## src/rtl/adsr_envelope_pkg.sv

```systemverilog
// Shared definitions for the ADSR envelope generator: state encodings and default widths.
package adsr_envelope_pkg;

  localparam int unsigned ENV_ACC_W  = 16;
  localparam int unsigned ENV_LVL_W  = 7;
  localparam int unsigned ENV_RATE_W = 8;

  typedef logic [2:0] env_state_t;

  localparam env_state_t ENV_IDLE    = 3'd0;
  localparam env_state_t ENV_ATTACK  = 3'd1;
  localparam env_state_t ENV_DECAY   = 3'd2;
  localparam env_state_t ENV_SUSTAIN = 3'd3;
  localparam env_state_t ENV_RELEASE = 3'd4;

  // States in which a note_off moves the envelope into release.
  function automatic logic env_gated(input env_state_t state);
    return (state == ENV_ATTACK) || (state == ENV_DECAY) || (state == ENV_SUSTAIN);
  endfunction

endpackage

```

## src/rtl/adsr_envelope_if.sv

```systemverilog
// Control and level bundle between the voice allocator and one ADSR envelope.
interface adsr_envelope_if
  import adsr_envelope_pkg::*;
#(
  parameter int unsigned LVL_W  = ENV_LVL_W,
  parameter int unsigned RATE_W = ENV_RATE_W
);

  logic              sample_rate;
  logic              note_on;
  logic              note_off;
  logic [RATE_W-1:0] attack_rate;
  logic [RATE_W-1:0] decay_rate;
  logic [LVL_W-1:0]  sustain_lvl;
  logic [RATE_W-1:0] release_rate;
  logic [LVL_W-1:0]  env_scale;
  logic              env_dv;
  logic              env_active;

  modport master (
    output sample_rate, note_on, note_off, attack_rate, decay_rate, sustain_lvl, release_rate,
    input  env_scale, env_dv, env_active
  );

  modport slave (
    input  sample_rate, note_on, note_off, attack_rate, decay_rate, sustain_lvl, release_rate,
    output env_scale, env_dv, env_active
  );

endinterface

```

## src/rtl/adsr_envelope_rate_step.sv

```systemverilog
// Saturating one-tick step of the envelope accumulator toward a clamp target.
module adsr_envelope_rate_step #(
  parameter int unsigned ACC_W  = 16,
  parameter int unsigned RATE_W = 8
) (
  input  logic [ACC_W-1:0]  acc,
  input  logic [RATE_W-1:0] rate,
  input  logic [ACC_W-1:0]  target,
  input  logic              up,
  output logic [ACC_W-1:0]  acc_next,
  output logic              reached
);

  logic [ACC_W-1:0] rate_w;
  logic [ACC_W:0]   sum_ext;
  logic [ACC_W:0]   floor_ext;

  assign rate_w    = ACC_W'(rate);
  assign sum_ext   = {1'b0, acc} + {1'b0, rate_w};
  // acc - rate <= target rewritten as acc <= target + rate so nothing can underflow.
  assign floor_ext = {1'b0, target} + {1'b0, rate_w};

  always_comb begin
    if (rate == '0) begin
      reached = 1'b1;
    end else if (up) begin
      reached = (sum_ext >= {1'b0, target});
    end else begin
      reached = (floor_ext >= {1'b0, acc});
    end
  end

  assign acc_next = reached ? target : (up ? (acc + rate_w) : (acc - rate_w));

endmodule

```

## src/rtl/adsr_envelope.sv

```systemverilog
// Per-voice ADSR envelope: FSM plus level accumulator, stepping once per sample_rate strobe.
module adsr_envelope
  import adsr_envelope_pkg::*;
#(
  parameter int unsigned ACC_W  = ENV_ACC_W,
  parameter int unsigned LVL_W  = ENV_LVL_W,
  parameter int unsigned RATE_W = ENV_RATE_W
) (
  input logic            clk,
  input logic            rst,
  adsr_envelope_if.slave bus
);

  localparam logic [ACC_W-1:0] ACC_MAX = '1;
  localparam int unsigned      PAD_W   = ACC_W - LVL_W;

  env_state_t       state_q, state_d;
  logic [ACC_W-1:0] acc_q, acc_d;
  logic             env_dv_q, env_active_q;

  logic [ACC_W-1:0]  sus_tgt;
  logic              note_off_ok;
  logic              tick;
  logic              step_up;
  logic [RATE_W-1:0] step_rate;
  logic [ACC_W-1:0]  step_tgt;
  logic [ACC_W-1:0]  step_next;
  logic              step_reached;

  assign sus_tgt     = {bus.sustain_lvl, {PAD_W{1'b0}}};
  assign note_off_ok = bus.note_off && !bus.note_on && env_gated(state_q);
  // An ignored note_off does not steal the tick.
  assign tick        = bus.sample_rate && !bus.note_on && !note_off_ok;

  always_comb begin
    step_up   = 1'b0;
    step_rate = bus.release_rate;
    step_tgt  = '0;
    case (state_q)
      ENV_ATTACK: begin
        step_up   = 1'b1;
        step_rate = bus.attack_rate;
        step_tgt  = ACC_MAX;
      end
      ENV_DECAY: begin
        step_rate = bus.decay_rate;
        step_tgt  = sus_tgt;
      end
      default: ;
    endcase
  end

  adsr_envelope_rate_step #(
    .ACC_W  (ACC_W),
    .RATE_W (RATE_W)
  ) u_rate_step (
    .acc      (acc_q),
    .rate     (step_rate),
    .target   (step_tgt),
    .up       (step_up),
    .acc_next (step_next),
    .reached  (step_reached)
  );

  always_comb begin
    state_d = state_q;
    acc_d   = acc_q;
    if (bus.note_on) begin
      state_d = ENV_ATTACK;
    end else if (note_off_ok) begin
      state_d = ENV_RELEASE;
    end else if (bus.sample_rate) begin
      case (state_q)
        ENV_IDLE: acc_d = '0;
        ENV_ATTACK: begin
          acc_d = step_next;
          if (step_reached) state_d = ENV_DECAY;
        end
        ENV_DECAY: begin
          acc_d = step_next;
          if (step_reached) state_d = ENV_SUSTAIN;
        end
        ENV_SUSTAIN: acc_d = sus_tgt;
        ENV_RELEASE: begin
          acc_d = step_next;
          if (step_reached) state_d = ENV_IDLE;
        end
        default: begin
          state_d = ENV_IDLE;
          acc_d   = '0;
        end
      endcase
    end
  end

  always_ff @(posedge clk) begin
    if (rst) begin
      state_q      <= ENV_IDLE;
      acc_q        <= '0;
      env_dv_q     <= 1'b0;
      env_active_q <= 1'b0;
    end else begin
      state_q      <= state_d;
      acc_q        <= acc_d;
      env_dv_q     <= tick;
      env_active_q <= (state_d != ENV_IDLE);
    end
  end

  assign bus.env_scale  = acc_q[ACC_W-1 -: LVL_W];
  assign bus.env_dv     = env_dv_q;
  assign bus.env_active = env_active_q;

endmodule
```

## src/flat_wrapper.sv

```systemverilog
// flat-port wrapper written by rule: the top's interface ports become plain ports
module adsr_envelope_flat import adsr_envelope_pkg::*;
#(
  parameter int unsigned ACC_W  = ENV_ACC_W,
  parameter int unsigned LVL_W  = ENV_LVL_W,
  parameter int unsigned RATE_W = ENV_RATE_W
)
  (clk, rst, bus_sample_rate, bus_note_on, bus_note_off, bus_attack_rate, bus_decay_rate, bus_sustain_lvl, bus_release_rate, bus_env_scale, bus_env_dv, bus_env_active);
  adsr_envelope_if #(.LVL_W(LVL_W), .RATE_W(RATE_W)) bus_i ();
  input logic clk;
  input logic rst;
  input wire logic [$bits(bus_i.sample_rate)-1:0] bus_sample_rate;
  input wire logic [$bits(bus_i.note_on)-1:0] bus_note_on;
  input wire logic [$bits(bus_i.note_off)-1:0] bus_note_off;
  input wire logic [$bits(bus_i.attack_rate)-1:0] bus_attack_rate;
  input wire logic [$bits(bus_i.decay_rate)-1:0] bus_decay_rate;
  input wire logic [$bits(bus_i.sustain_lvl)-1:0] bus_sustain_lvl;
  input wire logic [$bits(bus_i.release_rate)-1:0] bus_release_rate;
  output wire logic [$bits(bus_i.env_scale)-1:0] bus_env_scale;
  output wire logic [$bits(bus_i.env_dv)-1:0] bus_env_dv;
  output wire logic [$bits(bus_i.env_active)-1:0] bus_env_active;
  assign bus_i.sample_rate = bus_sample_rate;
  assign bus_i.note_on = bus_note_on;
  assign bus_i.note_off = bus_note_off;
  assign bus_i.attack_rate = bus_attack_rate;
  assign bus_i.decay_rate = bus_decay_rate;
  assign bus_i.sustain_lvl = bus_sustain_lvl;
  assign bus_i.release_rate = bus_release_rate;
  assign bus_env_scale = bus_i.env_scale;
  assign bus_env_dv = bus_i.env_dv;
  assign bus_env_active = bus_i.env_active;
  adsr_envelope #(.ACC_W(ACC_W), .LVL_W(LVL_W), .RATE_W(RATE_W)) u_core (.clk(clk), .rst(rst), .bus(bus_i));
endmodule
```

## config.mk

```make
export PLATFORM = asap7
export DESIGN_NAME = adsr_envelope_flat
export DESIGN_NICKNAME = d
export VERILOG_FILES = /design/src/rtl/adsr_envelope_pkg.sv /design/src/rtl/adsr_envelope_if.sv /design/src/rtl/adsr_envelope_rate_step.sv /design/src/rtl/adsr_envelope.sv /design/src/flat_wrapper.sv
export SDC_FILE = /design/constraint.sdc
export NUM_CORES = 1
export LEC_CHECK = 0
export BUFFER_PORTS_ARGS = -buffer_cell BUFx3_ASAP7_75t_R
export CAP_MARGIN = 20
export CORE_ASPECT_RATIO = 1.75
export CORE_MARGIN = 1.5
export CORE_UTILIZATION = 50
export CORNER = TC
export CTS_CLUSTER_SIZE = 40
export DETAILED_ROUTE_END_ITERATION = 8
export PLACE_DENSITY = 0.79
export SKIP_LAST_GASP = 1
export SYNTH_ARGS = -nofsm -noshare
export SYNTH_HDL_FRONTEND = slang
export SYNTH_SLANG_ARGS = --single-unit
```

## constraint.sdc

```tcl
# times in ps, capacitances in fF
create_clock -name clk -period 900 [get_ports clk]
set_input_delay 45 -clock clk [delete_from_list [all_inputs] [get_ports clk]]
set_output_delay 45 -clock clk [all_outputs]
set_load 1 [all_outputs]
```

==> metrics.cfg, run 1 <==
[outcome]
status=complete, no violations

[sta]
rsz0062_at_grt=false
final-setup-viol-count=0
relSlewSlack=0.564
hold_slack_ps=10.1
setup-tns-final_ps=0
finalCriticalPeriod_ps=825
slew_viol_final=0
min_period_over_period=0.916
fmax_mhz=1210
final_hold_viol_count=0
tightest_slew_ps=139
skew_ps=2.62

[clock_tree]
clockBufferDepth=2
ctsResizeCount=0
cts_sinks=21
cts_buffers=3
cts_tree=done
clk_latency_ps=53
holdBufCountCts=0
cts.clk_slew.worst_paths_ps=24
ctsHtreeMaxLevel=1
cts-root-buf=BUFx4
cts_setup_buffers=0

[run]
maxCapViolations=0

[setup_path]
cp_cell_sequence=INVx3, OR4x1, OA211x2, AND2x2, XNOR2x2, OA21x2, FAx1, INVx1, FAx1, FAx1, INVx1, FAx1, MAJx2, AO21x1, AO21x1, AO221x1, OA21x2, AOI21x1, FAx1, XNOR2x2, XNOR2x2, OA21x2, OA21x2, OA21x2
criticalPathCategory=flop to flop
path_delay_family=compound AO/OA/AOI/OAI gates
cp-start-kind=flop
cp_slowest_cell=DFFHQNx1
cp_max_fo=14
critPathMaxStageDelay_ps=104
critPathCaptureType=flop
cp_data_required_time_ps=953
path_buf_inv=3
arrival_ps=877

[die]
die_x_um=11.8
die_h_um=18.4
initial_core_util=0.512
core-area_um2=133
io_pins=45
rows=56
die_area_um2=218

[drt]
drt-initial-drc-count=149
drc=0
vias=5729
wl_m4_um=117
wl_m3_um=968
routedWlPerCell_um=2.23
wl_mm=1.61
dr.pass1.iters=4
drtAntennaViolNets=0
vias_per_cell=7.90
wl_m2_um=483

[grt]
track_usage=0.0871
grt.overflow.total=0
grt_pass1_wl_mm=2.54
first_global_vias=5334
grt_max_degree=22

[synthesis]
synth.avg_cell_area_um2=0.112
synth.yosys.seq_area_share=0.0898
ys_types=45
ys_ff_latch=21
synth_nets=651
synth_warnings=1
postSynth.asyncResetShare=0
synth_cells=609
synth_ff_type=DFFHQNx1
synth_area_um2=68.2

[final_layout]
final_area_um2=71.5
syn_to_final_growth_pct=4.85
diodes=0
mostFrequentLayoutCells=AO21x1, BUFx3, INVx1
final_common_cell=AO21x1
final_nets=656
drive_above_1_share=0.429

[power_and_ir_drop]
vdd_ir_drop_max_mv=0.706
power.density_mw_per_mm2=2090
p_leak_nw=62.7

[place]
place_area_um2=71.1
port_buffers=44
dp_hpwl_mm=1.34
gp_congestion=0.570

[worst_hold_path]
holdCritPathClass=primary input to flop

## through the flow
step                      total power, mW   util  std cells  setup WS (ps)
final                               0.149  0.537        725           75.2
after global routing                0.153  0.537        725           53.5
after CTS                           0.149  0.537        725           81.0
after detailed placement            0.134  0.535        721           82.8
after global placement              0.132  0.535        721           92.0
after floorplan                     0.124      -        609            103
## per-layer routing
metal  up-vias  global-route usage  part of all wire
M3         336               0.222              0.60
M5           0              0.0191             0.028
M2        3170               0.158              0.30
M6           0                   0                 0
M1        2176                   -                 -
M4          47              0.0111             0.072
M7           -                   0                 0
## cell families (layout without fill, tap and decap cells)
logic type,count (synthesis),after routing,synth area share
xor+xnor,49,49,0.116
simple gates,196,196,0.274
compound gates,224,224,0.374
flops,21,21,0.0898
fa+ha+maj,19,19,0.0430
buf+inv,100,104,0.103
## sequential cells by signal (all words and copies together), names as in the netlist
register and count:
u_core.bus.env_dv 1, u_core.bus.env_active 1, u_core.state_q 3, u_core.acc_q 16
## worst paths after layout
check	from	to	slack [ps]	cells after the start
worst max-delay path	u_core.state_q[2]	u_core.acc_q[14]	75	24
worst min register to register	u_core.acc_q[4]	u_core.acc_q[4]	79	2
worst max register to register	u_core.state_q[2]	u_core.acc_q[14]	75	24
worst min-delay path	rst	u_core.acc_q[1]	10	2
## cell usage after synthesis (all sizes together), types with 7 or more instances
cell type  number  share of area
XNOR2          40          0.094
NOR2           16          0.021
INV            49          0.033
AO32           13          0.022
AOI21          19          0.032
AND2           33          0.044
OA31            8          0.026
DFFHQN         21          0.090
OR4             7          0.010
BUF            51          0.070
OA211          24          0.041
OAI21          12          0.021
AO21           83           0.11
MAJ            13          0.025
XOR2            9          0.021
OR3            24          0.031
AND4            9          0.013
NAND2          33          0.046
AND3           31          0.040
OA21           36          0.054
OR2            26          0.033
## final cells by class
| type | instances | area, µm² |
|---|---|---|
| fill | 742 | 61.6 |
| timing repair buffer | 51 | 4.46 |
| multi-input combinational | 488 | 55.0 |
| tap | 112 | 3.27 |
| clock buffer | 4 | 0.379 |
| sequential | 21 | 6.12 |
| inverter | 49 | 2.25 |
## power by group
| part | internal [mW] | switching [mW] |
|---|---|---|
| sequential | 0.0293 | 0.00318 |
| combinational | 0.0512 | 0.0497 |
| clock | 0.00717 | 0.00887 |
| total | 0.0877 | 0.0617 |
(Power assumes the default switching activity.)
==> run 2: changes to the inputs <==
--- a/config.mk
+++ b/config.mk
@@ -13,7 +13,7 @@
 export CORNER = TC
 export CTS_CLUSTER_SIZE = 40
 export DETAILED_ROUTE_END_ITERATION = 8
-export PLACE_DENSITY = 0.79
+export PLACE_DENSITY = 0.71
 export SKIP_LAST_GASP = 1
 export SYNTH_ARGS = -nofsm -noshare
 export SYNTH_HDL_FRONTEND = slang
==> metrics.cfg, run 2 (synthesis results as in run 1) <==
[final_layout]
reg_top3=u_core.acc_q x16, u_core.state_q x3
syn_to_final_growth_pct=5.39
final_cell_count_no_fill=725
fill_cells=788
top_register=u_core.acc_q
final_area_um2=71.9
mostFrequentLayoutCells=AO21x1, BUFx3, INVx1
drive_above_1_share=0.429
final_nets=656
diodes=0
final_common_cell=AO21x1
largest_reg_flops=16

[setup_path]
timing.rr.start=u_core.state_q[2]
critPathMaxStageDelay_ps=101
reg2reg_depth=24
cp-start-kind=flop
arrival_ps=876
cp_slowest_cell=DFFHQNx1
criticalPathCategory=flop to flop
cp_data_required_time_ps=955
cp_cell_sequence=BUFx3, OR2x2, OA211x2, AND2x2, XNOR2x2, OA21x2, FAx1, INVx1, FAx1, FAx1, INVx1, FAx1, MAJx2, AO21x1, AO21x1, AO221x1, OA21x2, AOI21x1, FAx1, XNOR2x2, XNOR2x2, OA21x2, OA21x2, OA21x2
critPathCaptureType=flop
cp_max_fo=17
reg2reg_to=u_core.acc_q[14]
r2r_slack_ps=79

[clock_tree]
clk_latency_ps=55
holdBufCountCts=0
cts_tree=done
cts.clk_slew.worst_paths_ps=27
ctsHtreeMaxLevel=1
cts_buffers=3
cts_setup_buffers=0
cts_sinks=21
ctsResizeCount=0
cts-root-buf=BUFx4
clockBufferDepth=2

[drt]
vias_per_cell=7.74
vias=5615
routedWlPerCell_um=2.30
wl_mm=1.67
drt-initial-drc-count=150
drtAntennaViolNets=0
dr.pass1.iters=4
drc=0

[worst_hold_path]
min_from=rst
holdCritPathClass=primary input to flop
holdPathEnd=u_core.acc_q[1]
worstHoldPathCells=2

[grt]
grt_max_degree=22
track_usage=0.0915
grt.overflow.total=0
grt_pass1_wl_mm=2.64
first_global_vias=5295

[power_and_ir_drop]
p_comb_frac=0.630
total_power_uw=160
power.density_mw_per_mm2=2230
vdd_ir_drop_max_mv=0.899
p_seq_frac=0.202
clkPwrFrac=0.168
p_leak_nw=63.3
intPower_uw=97.6
p_switching_uw=62.8
switching_share=0.391

[sta]
min_period_over_period=0.912
setup-tns-final_ps=0
relSlewSlack=0.573
rsz0062_at_grt=false
skew_ps=3.58
finalCriticalPeriod_ps=821
hold_slack_ps=7.35
final-setup-viol-count=0
slew_viol_final=0
final_hold_viol_count=0
tightest_slew_ps=137
fmax_mhz=1220

[place]
gp_congestion=0.562
port_buffers=44
dp_hpwl_mm=1.38
place_area_um2=71.1
placed_cells=721

[die]
die_x_um=11.8
core-area_um2=133
die_area_um2=218
initial_core_util=0.512
io_pins=45
die_h_um=18.4
rows=56

[run]
maxCapViolations=0

[outcome]
status=complete, no violations

==> run 2: critical path, delay by kind of cell, from the launching register on <==
family | cells | cell delay, ps
compound gates | 10 | 269
xor+xnor | 3 | 107
fa+ha+maj | 6 | 184
buf+inv | 3 | 92
flops | 1 | 101
simple gates | 2 | 63
==> run 2: layout make-up <==
class | count | area, µm² | area share
well taps | 112 | 3.27 | 0.0454
repair buffers | 51 | 4.46 | 0.0621
inverters | 49 | 2.25 | 0.0312
multi-input cells | 488 | 55.0 | 0.766
flip-flops and latches | 21 | 6.12 | 0.0852
clock buffers | 4 | 0.744 | 0.0103
==> run 2: worst max-delay path by stage <==
| stage | startpoint | end | slack (ps) | depth (start not counted) |
|---|---|---|---|---|
| 3_5_place_dp | u_core.state_q[2] | u_core.acc_q[14] | 83 | 24 |
| 4_1_cts | u_core.state_q[2] | u_core.acc_q[14] | 83 | 24 |
| 2_1_floorplan | u_core.state_q[0] | u_core.acc_q[14] | 103 | 29 |
| 6_report | u_core.state_q[2] | u_core.acc_q[14] | 79 | 24 |
| 5_1_grt | u_core.state_q[2] | u_core.acc_q[14] | 53 | 24 |
| 3_3_place_gp | u_core.state_q[2] | u_core.acc_q[14] | 96 | 24 |
==> run 2: layer usage <==
| layer | track usage | routed length [µm] | vias up |
|---|---|---|---|
| M1 | - | - | 2176 |
| M2 | 0.169 | 530 | 3147 |
| M3 | 0.238 | 1010 | 259 |
| M4 | 0.00891 | 92 | 33 |
| M5 | 0.0134 | 30 | 0 |
| M6 | 0 | 0 | 0 |
| M7 | 0 | 0 | - |
==> run 2: power groups by stage <==
stage / clock network (mW) / logic, mW / registers [mW]
2_1_floorplan: 0 / 0.0929 / 0.0311
3_3_place_gp: 0 / 0.0996 / 0.0336
3_5_place_dp: 0 / 0.100 / 0.0336
4_1_cts: 0.0270 / 0.101 / 0.0325
5_1_grt: 0.0277 / 0.105 / 0.0326
6_report: 0.0269 / 0.101 / 0.0325
==> run 2: through the flow <==
step / utilization / setup slack [ps]
after floorplan: - / 103
after global placement: 0.535 / 95.6
after detailed placement: 0.535 / 83.3
after CTS: 0.540 / 82.6
after global routing: 0.540 / 53.1
final: 0.540 / 78.9
==> run 3: changes to the inputs <==
==> constraint.sdc (replaced) <==
# times in ps, capacitances in fF
create_clock -name clk -period 900 [get_ports clk]
set_input_delay 180 -clock clk [delete_from_list [all_inputs] [get_ports clk]]
set_output_delay 180 -clock clk [all_outputs]
set_load 1 [all_outputs]
==> metrics.cfg, run 3 (synthesis results as in run 1) <==
[outcome]
status=complete, no violations

[worst_hold_path]
holdCritPathClass=flop to flop

[drt]
wl_m4_um=90
routedWlPerCell_um=2.26
vias_per_cell=7.73
wl_m3_um=996
drc=0
wl_mm=1.64
dr.pass1.iters=4
drt-initial-drc-count=101
vias=5627
wl_m2_um=512
drtAntennaViolNets=0

[sta]
tightest_slew_ps=128
setup-tns-final_ps=0
skew_ps=2.70
final-setup-viol-count=0
slew_viol_final=0
final_hold_viol_count=0
relSlewSlack=0.601
hold_slack_ps=79.3
min_period_over_period=0.901
finalCriticalPeriod_ps=811
fmax_mhz=1230
rsz0062_at_grt=false

[grt]
first_global_vias=5256
track_usage=0.0895
grt_max_degree=23
grt.overflow.total=0
grt_pass1_wl_mm=2.58

[clock_tree]
clk_latency_ps=54
cts-root-buf=BUFx4
ctsResizeCount=0
cts_sinks=21
cts_buffers=3
cts_setup_buffers=0
ctsHtreeMaxLevel=1
holdBufCountCts=0
cts.clk_slew.worst_paths_ps=25
cts_tree=done
clockBufferDepth=2

[final_layout]
final_area_um2=71.8
syn_to_final_growth_pct=5.24
reg_top3=u_core.acc_q x16, u_core.state_q x3
top_register=u_core.acc_q
drive_above_1_share=0.432
diodes=0
final_cell_count_no_fill=728
mostFrequentLayoutCells=AO21x1, BUFx3, INVx1
final_common_cell=AO21x1
post-route-util=0.539
final_nets=659
largest_reg_flops=16

[place]
port_buffers=44
place_area_um2=71.4
dp_hpwl_mm=1.36
gp_congestion=0.555
placed_cells=724

[die]
die_area_um2=218
io_pins=45
die_h_um=18.4
rows=56
core-area_um2=133
die_x_um=11.8
initial_core_util=0.512

[setup_path]
cp-start-kind=flop
cp_slowest_cell=DFFHQNx1
arrival_ps=864
cp_data_required_time_ps=953
cp_max_fo=13
cp_cell_sequence=INVx3, OR4x1, OA211x2, AND2x2, XNOR2x2, OA21x2, FAx1, INVx1, FAx1, FAx1, INVx1, FAx1, MAJx2, AO21x1, AO21x1, AO221x1, OA21x2, AOI21x1, FAx1, XNOR2x2, XNOR2x2, OA21x2, OA21x2, OA21x2
criticalPathCategory=flop to flop
critPathCaptureType=flop
critPathMaxStageDelay_ps=108

[power_and_ir_drop]
vdd_ir_drop_max_mv=0.675
power.density_mw_per_mm2=2090
p_leak_nw=63.1

[run]
maxCapViolations=0

-- run 3: changes by cell type in the layout (fill, tap and decap cells not counted) --
cell and delta:
BUFx2 +1, BUFx24 -1, BUFx3 +3
-- run 3: power breakdown --
group / switching (mW) / leakage [nW] / internal [mW]
clock: 0.00915 / 0.426 / 0.00717
combinational: 0.0496 / 58.0 / 0.0516
sequential: 0.00320 / 4.66 / 0.0293
total: 0.0620 / 63.1 / 0.0881
-- run 3: through the flow --
stage                     total power, mW  worst slack [ps]
after global placement              0.133              47.3
after detailed placement            0.134              42.0
after CTS                           0.149              90.6
after global routing                0.155              60.9
after floorplan                     0.124              52.4
final                               0.150              89.0
-- run 3: final timing paths --
check | slack [ps] | end | cells past startpoint | startpoint
setup / recovery | 89 | u_core.acc_q[14] | 24 | u_core.state_q[2]
hold / removal | 79 | u_core.acc_q[4] | 2 | u_core.acc_q[4]
setup reg to reg | 89 | u_core.acc_q[14] | 24 | u_core.state_q[2]
hold reg to reg | 79 | u_core.acc_q[4] | 2 | u_core.acc_q[4]
-- run 3: cell type report --
class / count / area (µm²)
Fill cell: 748 / 61.3
Sequential cell: 21 / 6.12
Tap cell: 112 / 3.27
Timing Repair Buffer: 54 / 4.72
Multi-Input combinational cell: 488 / 55.0
Clock buffer: 4 / 0.379
Inverter: 49 / 2.25
-- run 3: critical path, delay by kind of cell, from the launching register on --
| kind | cells | cell delay [ps] |
|---|---|---|
| fa+ha+maj | 6 | 182 |
| buf+inv | 3 | 79 |
| compound gates | 10 | 260 |
| simple gates | 2 | 78 |
| xor+xnor | 3 | 97 |
| flops | 1 | 108 |
-- run 3: metal layers --
| layer | track usage | part of all wire |
|---|---|---|
| M2 | 0.163 | 0.31 |
| M3 | 0.229 | 0.61 |
| M4 | 0.00984 | 0.055 |
| M5 | 0.0194 | 0.027 |
| M6 | 0 | 0 |
| M7 | 0 | 0 |
